### src/rtl/mem_port_arbiter.sv
// mem_port_arbiter: shares one RAM port between instruction fetch (IF) and load/store data (D).
// Ports:
//   clk_i, reset_i                 clock (rising edge) and synchronous active-high reset
//   if_req_i, if_addr_i            fetch request (held until if_done_o) and word address
//   if_done_o, if_err_o, if_rdata_o fetch completion pulse, error flag, fetched word
//   d_req_i, d_we_i, d_size_i      data request (held until d_done_o), store flag, size
//   d_addr_i, d_wdata_i            data address and store data
//   d_done_o, d_err_o, d_rdata_o   data completion pulse, error flag, load data
//   mfa_o, mop_o, msize_o          RAM strobe, write flag, access size
//   maddr_o, mwdata_o              latched RAM address and write data
//   mrdata_i, mfc_i                RAM read data and completion handshake
module mem_port_arbiter #(
    parameter int STARVE_LIMIT = 4,
    parameter int TIMEOUT      = 64,
    parameter int CNT_W        = 7
) (
    input  logic        clk_i,
    input  logic        reset_i,
    input  logic        if_req_i,
    input  logic [31:0] if_addr_i,
    output logic        if_done_o,
    output logic        if_err_o,
    output logic [31:0] if_rdata_o,
    input  logic        d_req_i,
    input  logic        d_we_i,
    input  logic [1:0]  d_size_i,
    input  logic [31:0] d_addr_i,
    input  logic [31:0] d_wdata_i,
    output logic        d_done_o,
    output logic        d_err_o,
    output logic [31:0] d_rdata_o,
    output logic        mfa_o,
    output logic        mop_o,
    output logic [1:0]  msize_o,
    output logic [31:0] maddr_o,
    output logic [31:0] mwdata_o,
    input  logic [31:0] mrdata_i,
    input  logic        mfc_i
);
    localparam int SW = $clog2(STARVE_LIMIT + 1);
    localparam logic [SW-1:0] S_MAX = SW'(STARVE_LIMIT);
    localparam logic [CNT_W-1:0] T_LAST = CNT_W'(TIMEOUT - 1);

    typedef enum logic [1:0] {IDLE, ACCESS, WAIT_LOW} state_t;

    state_t      state_q, state_d;
    logic        mfa_q, mfa_d;
    logic        mop_q, mop_d;
    logic [1:0]  msize_q, msize_d;
    logic [31:0] maddr_q, maddr_d;
    logic [31:0] mwdata_q, mwdata_d;
    logic        if_done_q, if_done_d;
    logic        if_err_q, if_err_d;
    logic [31:0] if_rdata_q, if_rdata_d;
    logic        d_done_q, d_done_d;
    logic        d_err_q, d_err_d;
    logic [31:0] d_rdata_q, d_rdata_d;
    logic [SW-1:0]    starve_q, starve_d;
    logic [CNT_W-1:0] tcnt_q, tcnt_d;
    logic        gnt_d_q, gnt_d_d;

    logic d_mis, if_mis, arb_ok, d_win, if_win;

    assign d_mis  = (d_size_i == 2'b01 && d_addr_i[0]) || (d_size_i[1] && d_addr_i[1:0] != 2'b00);
    assign if_mis = if_addr_i[1:0] != 2'b00;
    // A requester still holds req during the cycle its done pulse is visible,
    // so arbitration is suppressed then to avoid serving it twice.
    assign arb_ok = !(if_done_q || d_done_q);
    assign d_win  = arb_ok && d_req_i && !(if_req_i && starve_q == S_MAX);
    assign if_win = arb_ok && !d_win && if_req_i;

    always_comb begin
        state_d    = state_q;
        mfa_d      = mfa_q;
        mop_d      = mop_q;
        msize_d    = msize_q;
        maddr_d    = maddr_q;
        mwdata_d   = mwdata_q;
        if_done_d  = 1'b0;
        if_err_d   = 1'b0;
        if_rdata_d = if_rdata_q;
        d_done_d   = 1'b0;
        d_err_d    = 1'b0;
        d_rdata_d  = d_rdata_q;
        starve_d   = starve_q;
        tcnt_d     = tcnt_q;
        gnt_d_d    = gnt_d_q;
        case (state_q)
            IDLE: begin
                if (d_win && d_mis) begin
                    d_done_d = 1'b1;
                    d_err_d  = 1'b1;
                end else if (d_win) begin
                    gnt_d_d  = 1'b1;
                    maddr_d  = d_addr_i;
                    mwdata_d = d_wdata_i;
                    mop_d    = d_we_i;
                    msize_d  = d_size_i;
                    mfa_d    = 1'b1;
                    tcnt_d   = '0;
                    state_d  = ACCESS;
                    starve_d = !if_req_i ? '0 : (starve_q == S_MAX ? starve_q : starve_q + 1'b1);
                end else if (if_win && if_mis) begin
                    if_done_d = 1'b1;
                    if_err_d  = 1'b1;
                end else if (if_win) begin
                    gnt_d_d  = 1'b0;
                    maddr_d  = if_addr_i;
                    mop_d    = 1'b0;
                    msize_d  = 2'b10;
                    mfa_d    = 1'b1;
                    tcnt_d   = '0;
                    state_d  = ACCESS;
                    starve_d = '0;
                end
            end
            ACCESS: begin
                tcnt_d = tcnt_q + 1'b1;
                if (mfc_i || tcnt_q == T_LAST) begin
                    mfa_d     = 1'b0;
                    state_d   = WAIT_LOW;
                    d_done_d  = gnt_d_q;
                    if_done_d = !gnt_d_q;
                    d_err_d   = gnt_d_q && !mfc_i;
                    if_err_d  = !gnt_d_q && !mfc_i;
                    if (mfc_i && !gnt_d_q)
                        if_rdata_d = mrdata_i;
                    if (mfc_i && gnt_d_q && !mop_q)
                        d_rdata_d = mrdata_i;
                end
            end
            WAIT_LOW: begin
                if (!mfc_i)
                    state_d = IDLE;
            end
            default: state_d = IDLE;
        endcase
    end

    always_ff @(posedge clk_i) begin
        if (reset_i) begin
            state_q    <= IDLE;
            mfa_q      <= 1'b0;
            mop_q      <= 1'b0;
            msize_q    <= 2'b00;
            maddr_q    <= '0;
            mwdata_q   <= '0;
            if_done_q  <= 1'b0;
            if_err_q   <= 1'b0;
            if_rdata_q <= '0;
            d_done_q   <= 1'b0;
            d_err_q    <= 1'b0;
            d_rdata_q  <= '0;
            starve_q   <= '0;
            tcnt_q     <= '0;
            gnt_d_q    <= 1'b0;
        end else begin
            state_q    <= state_d;
            mfa_q      <= mfa_d;
            mop_q      <= mop_d;
            msize_q    <= msize_d;
            maddr_q    <= maddr_d;
            mwdata_q   <= mwdata_d;
            if_done_q  <= if_done_d;
            if_err_q   <= if_err_d;
            if_rdata_q <= if_rdata_d;
            d_done_q   <= d_done_d;
            d_err_q    <= d_err_d;
            d_rdata_q  <= d_rdata_d;
            starve_q   <= starve_d;
            tcnt_q     <= tcnt_d;
            gnt_d_q    <= gnt_d_d;
        end
    end

    assign mfa_o      = mfa_q;
    assign mop_o      = mop_q;
    assign msize_o    = msize_q;
    assign maddr_o    = maddr_q;
    assign mwdata_o   = mwdata_q;
    assign if_done_o  = if_done_q;
    assign if_err_o   = if_err_q;
    assign if_rdata_o = if_rdata_q;
    assign d_done_o   = d_done_q;
    assign d_err_o    = d_err_q;
    assign d_rdata_o  = d_rdata_q;
endmodule

### config.mk
export PLATFORM = asap7
export DESIGN_NAME = mem_port_arbiter
export DESIGN_NICKNAME = d
export VERILOG_FILES = /design/src/rtl/mem_port_arbiter.sv
export SDC_FILE = /design/constraint.sdc
export NUM_CORES = 1
export LEC_CHECK = 0
export ABC_AREA = 0
export BUFFER_PORTS_ARGS = -buffer_cell BUFx2_ASAP7_75t_R
export CAP_MARGIN = 20
export CORE_MARGIN = 1
export CORE_UTILIZATION = 47
export CORNER = WC
export CTS_CLUSTER_SIZE = 24
export DETAILED_ROUTE_END_ITERATION = 8
export GPL_TIMING_DRIVEN = 0
export PLACE_DENSITY = 0.84
export SYNTH_ARGS = -nofsm -noshare
export SYNTH_HDL_FRONTEND = slang
export SYNTH_SLANG_ARGS = --single-unit
### constraint.sdc
# times in ps, capacitances in fF
create_clock -name clk_i -period 460 [get_ports clk_i]
set_clock_uncertainty 20 [all_clocks]
set_input_delay 138 -clock clk_i [delete_from_list [all_inputs] [get_ports clk_i]]
set_output_delay 138 -clock clk_i [all_outputs]
set_load 2 [all_outputs]
==> results of run 1 <==
[registers in the layout (all words and copies together), names as in the netlist, 2 cells and up]
signal	cells
d_rdata_o	32
tcnt_q	7
maddr_o	32
if_rdata_o	32
starve_q	3
state_q	2
mwdata_o	32
msize_o	2
[power by group]
group | internal, mW | leakage [nW] | switching [mW]
registers | 0.349 | 394 | 0.0168
clock network | 0.166 | 105 | 0.120
logic | 0.137 | 1570 | 0.111
total | 0.652 | 2070 | 0.248
[tightest hold or removal path, delay by kind of cell]
family          cells  cell delay [ps]
compound gates      1               12
simple gates        1               30
buf+inv             1               24
[Yosys cell counts]
cell type / instances / area share (%)
BUFx4f: 1 / 0.11
AOI21x1: 3 / 0.32
AO32x1: 6 / 0.65
NAND2x1: 72 / 5.8
AO21x1: 38 / 3.1
AO221x1: 1 / 0.13
OR2x2: 37 / 3.0
OA21x2: 11 / 1.0
OAI22x1: 3 / 0.40
AOI221x1: 1 / 0.19
BUFx6f: 3 / 0.40
AOI211x1: 1 / 0.16
OR4x1: 11 / 1.0
OA211x2: 128 / 14
OR3x1: 10 / 0.81
BUFx2: 169 / 11
OR5x1: 8 / 0.86
DFFHQNx1: 149 / 40
AND2x2: 41 / 3.3
OA31x2: 2 / 0.40
AO31x2: 1 / 0.22
NAND3x1: 1 / 0.15
NOR2x1: 7 / 0.57
AND4x1: 1 / 0.094
BUFx3: 17 / 1.4
INVx1: 154 / 6.2
AND3x1: 10 / 0.81
OAI21x1: 32 / 3.5
[how the worst min path moves through the flow]
stage,slack [ps],endpoint,start,cells after the start
2_1_floorplan,60,tcnt_q[6]$_SDFFE_PP0P_,tcnt_q[6]$_SDFFE_PP0P_,1
3_3_place_gp,62,tcnt_q[6]$_SDFFE_PP0P_,tcnt_q[6]$_SDFFE_PP0P_,1
3_5_place_dp,63,tcnt_q[6]$_SDFFE_PP0P_,tcnt_q[6]$_SDFFE_PP0P_,1
4_1_cts,36,d_err_o$_SDFF_PP0_,mfc_i,3
5_1_grt,33,d_err_o$_SDFF_PP0_,mfc_i,3
6_report,39,d_err_o$_SDFF_PP0_,mfc_i,3
[repair_timing]
action,in CTS,in global routing
endpoints found under the setup margin,131,132
setup buffers,17,9
gates resized for setup,32,34
gates cloned,0,5
pin swaps,8,38
[cells in the final DEF, fill, tap and decap left out, drive strengths merged]
cell type and count:
AND2 41, AND3 10, AND4 1, AO21 38, AO221 1, AO31 1, AO32 6, AOI21 3
AOI211 1, AOI221 1, BUF 479, DFFHQN 149, INV 162, NAND2 72, NAND3 1, NOR2 7
OA21 11, OA211 128, OA31 2, OAI21 32, OAI22 3, OR2 37, OR3 10, OR4 11
OR5 8
[final cells by class]
type	count	area (um2)	area share, %
buffer	154	13.6	9.79
clock buffer	23	4.52	3.25
clock inverter	8	0.744	0.535
inverter	154	6.75	4.86
multi-input combinational	425	43.9	31.6
sequential	149	43.4	31.3
tap	110	3.21	2.31
timing repair buffer	302	22.8	16.4
[stage by stage]
step                      std cells  setup slack (ps)  setup TNS (ps)  power, mW
after global routing           1325             -26.1            -623      0.927
after CTS                      1345             -21.0            -657      0.907
final                          1325             -21.5            -248      0.902
after global placement         1299             -91.7           -8938      0.618
after floorplan                 918             -40.1           -1663      0.554
after detailed placement       1299             -94.4           -9233      0.620
[layer usage]
layer	track usage [%]	wire, um
M7	0	0
M2	22.5	926
M3	19.8	1180
M4	3.52	291
M6	0	0
M5	5.48	202
[logic make-up (layout without fill, tap and decap cells)]
| family | Yosys count | count (layout) | share of synthesized area (%) |
|---|---|---|---|
| buffers and inverters | 344 | 641 | 19.5 |
| AND/OR/NAND/NOR | 198 | 198 | 16.5 |
| AO/OA/AOI/OAI | 227 | 227 | 23.9 |
| flip-flops | 149 | 149 | 40.2 |
==> flow_metrics.py, run 1 <==
metrics = {
    "global_routing": {
        "grt_overflow_total": 0,
        "grt_max_degree": 17,
        "grt_pass1_vias": 8089,
        "grt_usage_pct": 10.4,
        "grt_pass1_wl_um": 3980,
    },
    "synth": {
        "synth.ff_latch_count": 149,
        "ys.warnings.count": 1,
        "synth_area_per_cell_um2": 0.118,
        "synth_cell_types": 28,
        "synth_area_um2": 108,
        "synth_cells": 918,
        "synth_nets": 1054,
        "ys_seq_area_share_pct": 40.2,
    },
    "routing": {
        "ant_nets": 0,
        "remaining_drc_errors": 0,
        "wire_per_inst_um": 1.96,
        "vias": 8638,
        "drt_iter0_markers": 131,
        "drt-total-wl_um": 2600,
        "vias_per_cell": 6.52,
        "dr.pass1.iters": 4,
    },
    "setup_path": {
        "cp_slowest_cell": "DFFHQNx1",
        "endpoint_kind": "register",
        "crit_chain": "OR5x1 > OA31x2 > AO32x1 > BUFx6f > BUFx6f > OR3x1 > AOI211x1",
        "crit_top_cell": "BUFx6f",
        "r2r_start": "tcnt_q[2]$_SDFFE_PP0P_",
        "rr_endpoint": "starve_q[1]$_SDFFE_PP0P_",
        "cp-startpoint": "tcnt_q[2]$_SDFFE_PP0P_",
        "required_ps": 537,
        "ff2ff_setup_slack_ps": -21,
        "critPathTopFamily": "compound AO/OA/AOI/OAI gates",
        "reg2reg_depth": 7,
        "crit_buf_inv": 2,
        "arrival_ps": 558,
        "endpoint": "starve_q[1]$_SDFFE_PP0P_",
        "cp-start-kind": "register",
        "crit_cells": 7,
        "critical_path_peak_fanout": 7,
        "critPathKind": "register to register",
        "cpPeakStageDelay_ps": 89,
    },
    "pwr": {
        "max-vdd-ir-drop_mv": 2.53,
        "p_leak_nw": 2070,
        "power_density_nw_per_um2": 6490,
    },
    "floorplan": {
        "fp.dieH_um": 17.2,
        "design.core.area_um2": 225,
        "start_util_pct": 48.2,
        "die_area_um2": 295,
        "io_pins": 272,
        "core.rowCount": 55,
        "die-width_um": 17.2,
    },
    "timing": {
        "worstMarginPinSlew_ps": 96.9,
        "slew_violations": 0,
        "finalHoldViolations": 0,
        "finalCriticalPeriod_ps": 481,
        "slew_headroom_pct": 69.7,
        "setup_ws_ps": -21.5,
        "period_share_pct": 105,
        "setup_violations": 36,
        "whs_ps": 38.6,
        "rsz0062_at_grt": "true",
        "fmax_mhz": 2080,
    },
    "placement": {
        "hpwl_um": 1990,
        "place_congestion": 0.587,
        "port_buffers": 271,
        "place_area_um2": 132,
    },
    "clock_network": {
        "cts_tree": "done",
        "cts_hold_buf": 0,
        "cts_root_buf": "BUFx4",
        "cts.clk_slew.worst_paths_ps": 24,
        "clk_latency_ps": 125,
        "h-tree-depth": 4,
        "numCtsBuffers": 17,
        "clock_sinks": 149,
        "clk_path_buf_depth": 2,
    },
    "run_status": {
        "violations": "negative setup slack",
        "status": "finished with violations",
    },
    "flow_run": {
        "cap_violations": 0,
    },
    "finish": {
        "final_area_um2": 139,
        "fin_util_pct": 61.9,
        "num_antenna_cells": 0,
        "nFillCells": 1190,
        "area_growth_pct": 28.5,
        "layout.nets": 1339,
        "drive_gt1_share_pct": 58.8,
    },
    "worst_hold_path": {
        "min_path_type": "input port to register",
    },
}
(Power assumes the default switching activity.)
==> inputs of run 2 (changes only) <==
--- a/config.mk
+++ b/config.mk
@@ -8,13 +8,16 @@
 export ABC_AREA = 0
 export BUFFER_PORTS_ARGS = -buffer_cell BUFx2_ASAP7_75t_R
 export CAP_MARGIN = 20
+export CELL_PAD_IN_SITES_DETAIL_PLACEMENT = 0
+export CELL_PAD_IN_SITES_GLOBAL_PLACEMENT = 1
 export CORE_MARGIN = 1
-export CORE_UTILIZATION = 47
+export CORE_UTILIZATION = 36
 export CORNER = WC
 export CTS_CLUSTER_SIZE = 24
 export DETAILED_ROUTE_END_ITERATION = 8
 export GPL_TIMING_DRIVEN = 0
-export PLACE_DENSITY = 0.84
+export PLACE_DENSITY = 0.85
+export SETUP_SLACK_MARGIN = 20.0
 export SYNTH_ARGS = -nofsm -noshare
 export SYNTH_HDL_FRONTEND = slang
 export SYNTH_SLANG_ARGS = --single-unit
==> run 2 against run 1 <==
Global-route usage down 1.6 points. The run still ends with negative setup slack unresolved. Combinational power up 6%. Register-to-register slack got worse by 7 ps. Die area rose by 27%. Largest cell class unchanged. Highest routed layer unchanged. Largest power group unchanged. Sequential share of layout area decreased by 1.5 points. Non-clock buffer count up 44. Core utilization fell by 12 points. Sequential cell count unchanged. Cell area up 5.1%. First-iteration DRC count increased by 54%.
==> flow_metrics.py, run 2 (synthesis gave the netlist of run 1 again) <==
metrics = {
    "run_status": {
        "status": "finished with violations",
        "violations": "negative setup slack",
    },
    "routing": {
        "drt-total-wl_um": 2760,
        "ant_nets": 0,
        "vias": 8619,
        "drt_iter0_markers": 202,
        "remaining_drc_errors": 0,
        "wire_per_inst_um": 1.99,
        "dr.pass1.iters": 4,
        "vias_per_cell": 6.22,
    },
    "pwr": {
        "max-vdd-ir-drop_mv": 2.19,
        "power_density_nw_per_um2": 6380,
        "p_leak_nw": 2230,
        "power_uw": 932,
    },
    "clock_network": {
        "numCtsBuffers": 17,
        "cts_root_buf": "BUFx4",
        "clock_sinks": 149,
        "h-tree-depth": 4,
        "cts_tree": "done",
        "cts.clk_slew.worst_paths_ps": 25,
        "clk_path_buf_depth": 2,
        "cts_hold_buf": 0,
        "clk_latency_ps": 124,
    },
    "worst_hold_path": {
        "min_to": "d_err_o$_SDFF_PP0_",
        "min_from": "mfc_i",
        "min_path_type": "input port to register",
        "min_path_cells": 3,
    },
    "flow_run": {
        "cap_violations": 0,
    },
    "timing": {
        "rsz0062_at_grt": "true",
        "finalCriticalPeriod_ps": 488,
        "worstMarginPinSlew_ps": 91.5,
        "slew_violations": 0,
        "setup_ws_ps": -28.1,
        "setup_violations": 36,
        "period_share_pct": 106,
        "fmax_mhz": 2050,
        "finalHoldViolations": 0,
        "slew_headroom_pct": 71.4,
    },
    "placement": {
        "dp_slack_ps": -97.4,
        "hpwl_um": 2090,
        "port_buffers": 271,
        "place_area_um2": 133,
        "place_congestion": 0.551,
    },
    "floorplan": {
        "die-width_um": 19.3,
        "design.core.area_um2": 294,
        "io_pins": 272,
        "die_area_um2": 374,
        "fp.dieH_um": 19.3,
        "start_util_pct": 36.8,
        "core.rowCount": 63,
    },
    "setup_path": {
        "crit_chain": "BUFx3 > OR5x1 > OA31x2 > AO32x1 > BUFx6f > OR4x1 > OA211x2 > BUFx3",
        "cpPeakStageDelay_ps": 76,
        "r2r_start": "tcnt_q[0]$_SDFFE_PP0P_",
        "crit_buf_inv": 3,
        "critPathKind": "register to register",
        "required_ps": 558,
        "ff2ff_setup_slack_ps": -28,
        "arrival_ps": 586,
        "reg2reg_depth": 8,
        "rr_endpoint": "maddr_o[0]$_SDFFE_PP0P_",
        "endpoint_kind": "register",
        "critical_path_peak_fanout": 8,
        "cp_slowest_cell": "OR5x1",
        "crit_top_cell": "BUFx3",
        "critPathTopFamily": "compound AO/OA/AOI/OAI gates",
        "cp-start-kind": "register",
    },
    "finish": {
        "final_common_cell": "BUFx2",
        "drive_gt1_share_pct": 62.1,
        "layout.nets": 1383,
        "fin_util_pct": 49.7,
        "nFillCells": 1624,
        "area_growth_pct": 35.0,
        "layout_common_cells": "383 x BUFx2, 150 x INVx1, 149 x DFFHQNx1",
        "num_antenna_cells": 0,
        "multi_input_area_um2": 45.2,
        "final_area_um2": 146,
        "seqCellArea_um2": 43.4,
    },
    "global_routing": {
        "grt_pass1_wl_um": 4120,
        "grt_max_degree": 17,
        "grt_overflow_total": 0,
        "grt_usage_pct": 8.77,
        "grt_pass1_vias": 8219,
    },
}
==> run 2: worst max path at each step <==
stage,slack [ps],end,from,cells past startpoint
2_1_floorplan,-40,maddr_o[13]$_SDFFE_PP0P_,tcnt_q[0]$_SDFFE_PP0P_,9
4_1_cts,-25,maddr_o[0]$_SDFFE_PP0P_,tcnt_q[1]$_SDFFE_PP0P_,8
5_1_grt,-40,maddr_o[0]$_SDFFE_PP0P_,tcnt_q[0]$_SDFFE_PP0P_,8
3_3_place_gp,-96,maddr_o[4]$_SDFFE_PP0P_,if_req_i,9
6_report,-28,maddr_o[0]$_SDFFE_PP0P_,tcnt_q[0]$_SDFFE_PP0P_,8
3_5_place_dp,-97,maddr_o[4]$_SDFFE_PP0P_,if_req_i,9
==> run 2: metrics by stage <==
step           instances  hold WS, ps  TNS, ps
2_1_floorplan        918         59.8    -1664
3_3_place_gp        1315         62.2    -9010
3_5_place_dp        1315         63.7    -8989
4_1_cts             1363         37.5     -672
5_1_grt             1386         34.6    -1264
6_report            1386         41.8     -789
==> run 2: worst register-to-register path: stages (launching register included) <==
cell      delay [ps]
DFFHQNx1          74
BUFx3             34
OR5x1             77
OA31x2            45
AO32x1            55
BUFx6f            41
OR4x1             54
OA211x2           54
BUFx3             28
==> run 2: where the power goes <==
part,internal [mW],switching (mW),total [mW]
Sequential,0.348,0.0150,0.364
Combinational,0.147,0.116,0.264
Clock,0.168,0.136,0.304
Total,0.663,0.266,0.932
==> run 2: per-layer routing <==
metal	wire length [um]	GRT usage [%]
M2	1020	18.5
M3	1290	17.6
M4	255	3.04
M5	193	3.81
M6	0	0
M7	0	0
==> run 2: cell type report <==
| class | instances | area share [%] |
|---|---|---|
| Clock inverter | 11 | 1.43 |
| Inverter | 154 | 4.67 |
| Timing Repair Buffer | 339 | 17.6 |
| Clock buffer | 21 | 2.97 |
| Tap cell | 126 | 2.52 |
| Buffer | 161 | 10.2 |
| Sequential cell | 149 | 29.8 |
| Multi-Input combinational cell | 425 | 30.9 |
==> run 2: what timing repair did <==
item	in CTS	in global routing
setup buffers	19	46
gates resized for setup	70	57
cloned	0	3
setup endpoints to repair	135	182
pin swaps	22	78
==> inputs of run 3 (changes only) <==
--- a/config.mk
+++ b/config.mk
@@ -5,7 +5,7 @@
 export SDC_FILE = /design/constraint.sdc
 export NUM_CORES = 1
 export LEC_CHECK = 0
-export ABC_AREA = 0
+export ABC_AREA = 1
 export BUFFER_PORTS_ARGS = -buffer_cell BUFx2_ASAP7_75t_R
 export CAP_MARGIN = 20
 export CELL_PAD_IN_SITES_DETAIL_PLACEMENT = 0
@@ -16,7 +16,7 @@
 export CTS_CLUSTER_SIZE = 24
 export DETAILED_ROUTE_END_ITERATION = 8
 export GPL_TIMING_DRIVEN = 0
-export PLACE_DENSITY = 0.85
+export PLACE_DENSITY = 0.84
 export SETUP_SLACK_MARGIN = 20.0
 export SYNTH_ARGS = -nofsm -noshare
 export SYNTH_HDL_FRONTEND = slang
==> run 3 against run 2 <==
Combinational power shrank 9.1%. The flow now finishes without violations. Critical endpoint is now if_done_o. Sequential cell count is the same. Worst hold slack lost 19 ps.
==> flow_metrics.py, run 3 <==
metrics = {
    "setup_path": {
        "cp-start-kind": "register",
        "arrival_ps": 275,
        "endpoint_kind": "primary output",
        "crit_buf_inv": 2,
        "reg2reg_depth": 8,
        "critPathTopFamily": "flip-flops",
        "critPathKind": "register to primary output",
        "cpPeakStageDelay_ps": 88,
        "cp_slowest_cell": "DFFHQNx1",
        "required_ps": 302,
        "crit_cells": 2,
        "crit_chain": "INVx1 > BUFx3",
        "critical_path_peak_fanout": 3,
    },
    "pwr": {
        "p_clk_share_pct": 34.9,
        "power_density_nw_per_um2": 6420,
        "power_frac_comb_pct": 26.1,
        "p_int_uw": 648,
        "max-vdd-ir-drop_mv": 2.14,
        "seqPwrFrac_pct": 39.0,
        "power.switching_uw": 271,
        "switching_share_pct": 29.4,
        "p_leak_nw": 1920,
    },
    "synth": {
        "synth_area_per_cell_um2": 0.123,
        "netlist_top_cells_count": "190 x INVx1, 149 x DFFHQNx1, 95 x BUFx2",
        "netlist.area_leader.share_pct": 39.8,
        "synth_cell_types": 28,
        "synth_nets": 1025,
        "ys.warnings.count": 1,
        "synth.ff_latch_count": 149,
        "async_reset_ff_share_pct": 0,
        "synth.most_common_cell": "INVx1",
        "synthFlopType": "DFFHQNx1",
        "ys_seq_area_share_pct": 39.8,
        "synth_top_area_cell": "DFFHQNx1",
        "synth_cells": 889,
        "synth_area_um2": 109,
        "yosys-top-cells-area": "DFFHQNx1 40%, AOI21x1 8.3%, INVx1 7.6%",
    },
    "timing": {
        "fmax_mhz": 2310,
        "worstMarginPinSlew_ps": 100,
        "slew_headroom_pct": 68.7,
        "rsz0062_at_grt": "true",
        "finalHoldViolations": 0,
        "setup_violations": 0,
        "finalCriticalPeriod_ps": 433,
        "finalSetupTns_ps": 0,
        "setup_ws_ps": 27.2,
        "slew_violations": 0,
        "period_share_pct": 94.1,
    },
    "run_status": {
        "status": "finished clean",
    },
    "placement": {
        "hpwl_um": 1980,
        "place_congestion": 0.561,
        "dp_slack_ps": -82.7,
        "port_buffers": 270,
        "place_area_um2": 134,
    },
    "routing": {
        "remaining_drc_errors": 0,
        "ant_nets": 0,
        "dr.pass1.iters": 4,
        "drt-total-wl_um": 2540,
        "vias": 8215,
        "vias_per_cell": 6.10,
        "wire_per_inst_um": 1.89,
        "drt_iter0_markers": 86,
    },
    "clock_network": {
        "numCtsBuffers": 17,
        "clk_latency_ps": 126,
        "cts_tree": "done",
        "cts_root_buf": "BUFx4",
        "clk_path_buf_depth": 2,
        "clock_sinks": 149,
        "h-tree-depth": 4,
        "cts.clk_slew.worst_paths_ps": 26,
    },
    "finish": {
        "final_common_cell": "BUFx2",
        "num_antenna_cells": 0,
        "layout.nets": 1342,
        "nFillCells": 1613,
        "drive_gt1_share_pct": 47.0,
        "area_growth_pct": 31.6,
        "final_area_um2": 143,
        "multi_input_area_um2": 47.9,
        "seqCellArea_um2": 43.4,
        "layout_common_cells": "386 x BUFx2, 179 x INVx1, 149 x DFFHQNx1",
    },
    "global_routing": {
        "grt_overflow_total": 0,
        "grt_pass1_vias": 8025,
        "grt_pass1_wl_um": 3990,
        "grt_usage_pct": 8.25,
        "grt_max_degree": 17,
    },
    "floorplan": {
        "start_util_pct": 36.4,
        "fp.dieH_um": 19.4,
        "die-width_um": 19.4,
        "io_pins": 272,
        "core.rowCount": 64,
        "die_area_um2": 377,
        "design.core.area_um2": 300,
    },
    "flow_run": {
        "cap_violations": 0,
    },
    "worst_hold_path": {
        "min_path_type": "input port to register",
        "min_path_cells": 3,
    },
}
## run 3: cell types whose count changed after synthesis, sizes merged, moves of 14 or more
cell	before	now
NOR2	7	48
AOI211	1	34
AOI21	3	78
NAND2	72	86
AND2	41	7
AND3	10	38
OR2	37	4
BUF	190	121
AO21	38	5
INV	154	193
OA211	128	64
## run 3: cell type report
cell class	instances	share of cell area (%)
flip-flops and latches	149	30.3
repair buffers	298	15.3
plain buffers	121	7.99
inverters	193	6.03
multi-input cells	426	33.4
well taps	128	2.60
clock inverters	9	0.905
clock buffers	23	3.54
## run 3: power groups by stage
stage	Combinational, mW	Sequential (mW)	Clock (mW)
CTS	0.236	0.359	0.325
floorplan	0.168	0.369	0
global placement	0.231	0.370	0
global route	0.253	0.360	0.335
detailed placement	0.231	0.370	0
finish	0.240	0.359	0.321
## run 3: per-layer routing
metal  vias to the layer above  track usage [%]  wire (um)
M7                           -                0          0
M4                         207             3.04        190
M5                           0             4.32        205
M2                        4204             17.2        971
M3                         432             15.9       1180
M6                           0                0          0
M1                        3372                -          -
## run 3: worst paths after layout
kind                        startpoint                   endpoint  slack, ps
min reg2reg  mwdata_o[15]$_SDFFE_PP0P_  mwdata_o[15]$_SDFFE_PP0P_         58
max               if_done_o$_SDFF_PP0_                  if_done_o         27
min                      d_wdata_i[18]  mwdata_o[18]$_SDFFE_PP0P_         23
max reg2reg    state_q[0]$_SDFFE_PP0P_  d_rdata_o[5]$_SDFFE_PP0P_         29
## run 3: repair_timing
| action | in CTS | in global routing |
|---|---|---|
| hold buffers | 0 | 0 |
| pin swaps | 3 | 2 |
| hold endpoints to repair | 0 | 0 |
| setup buffers | 11 | 17 |
| resized for setup | 0 | 19 |
| endpoints found under the setup margin | 112 | 132 |
## run 3: tightest hold or removal path: stages
cell and delay (ps):
BUFx2 24, OAI21x1 17, AOI21x1 11
## run 3: cells by family after synthesis
group / after synthesis / share of synthesized area, %
buffers and inverters: 314 / 17.1
AOI/OAI and AO/OA: 232 / 26.4
xor gates and xnor gates: 5 / 0.735
DFF: 149 / 39.8
and+or+nand+nor: 189 / 15.9
## run 3: metrics by stage
stage	cells	utilization (%)	power [mW]	hold WS [ps]
floorplan	889	-	0.537	55.5
detailed placement	1287	44.9	0.602	58.0
global route	1347	47.9	0.949	14.5
global placement	1287	44.9	0.601	57.2
CTS	1330	47.3	0.920	19.1
finish	1347	47.9	0.921	23.1
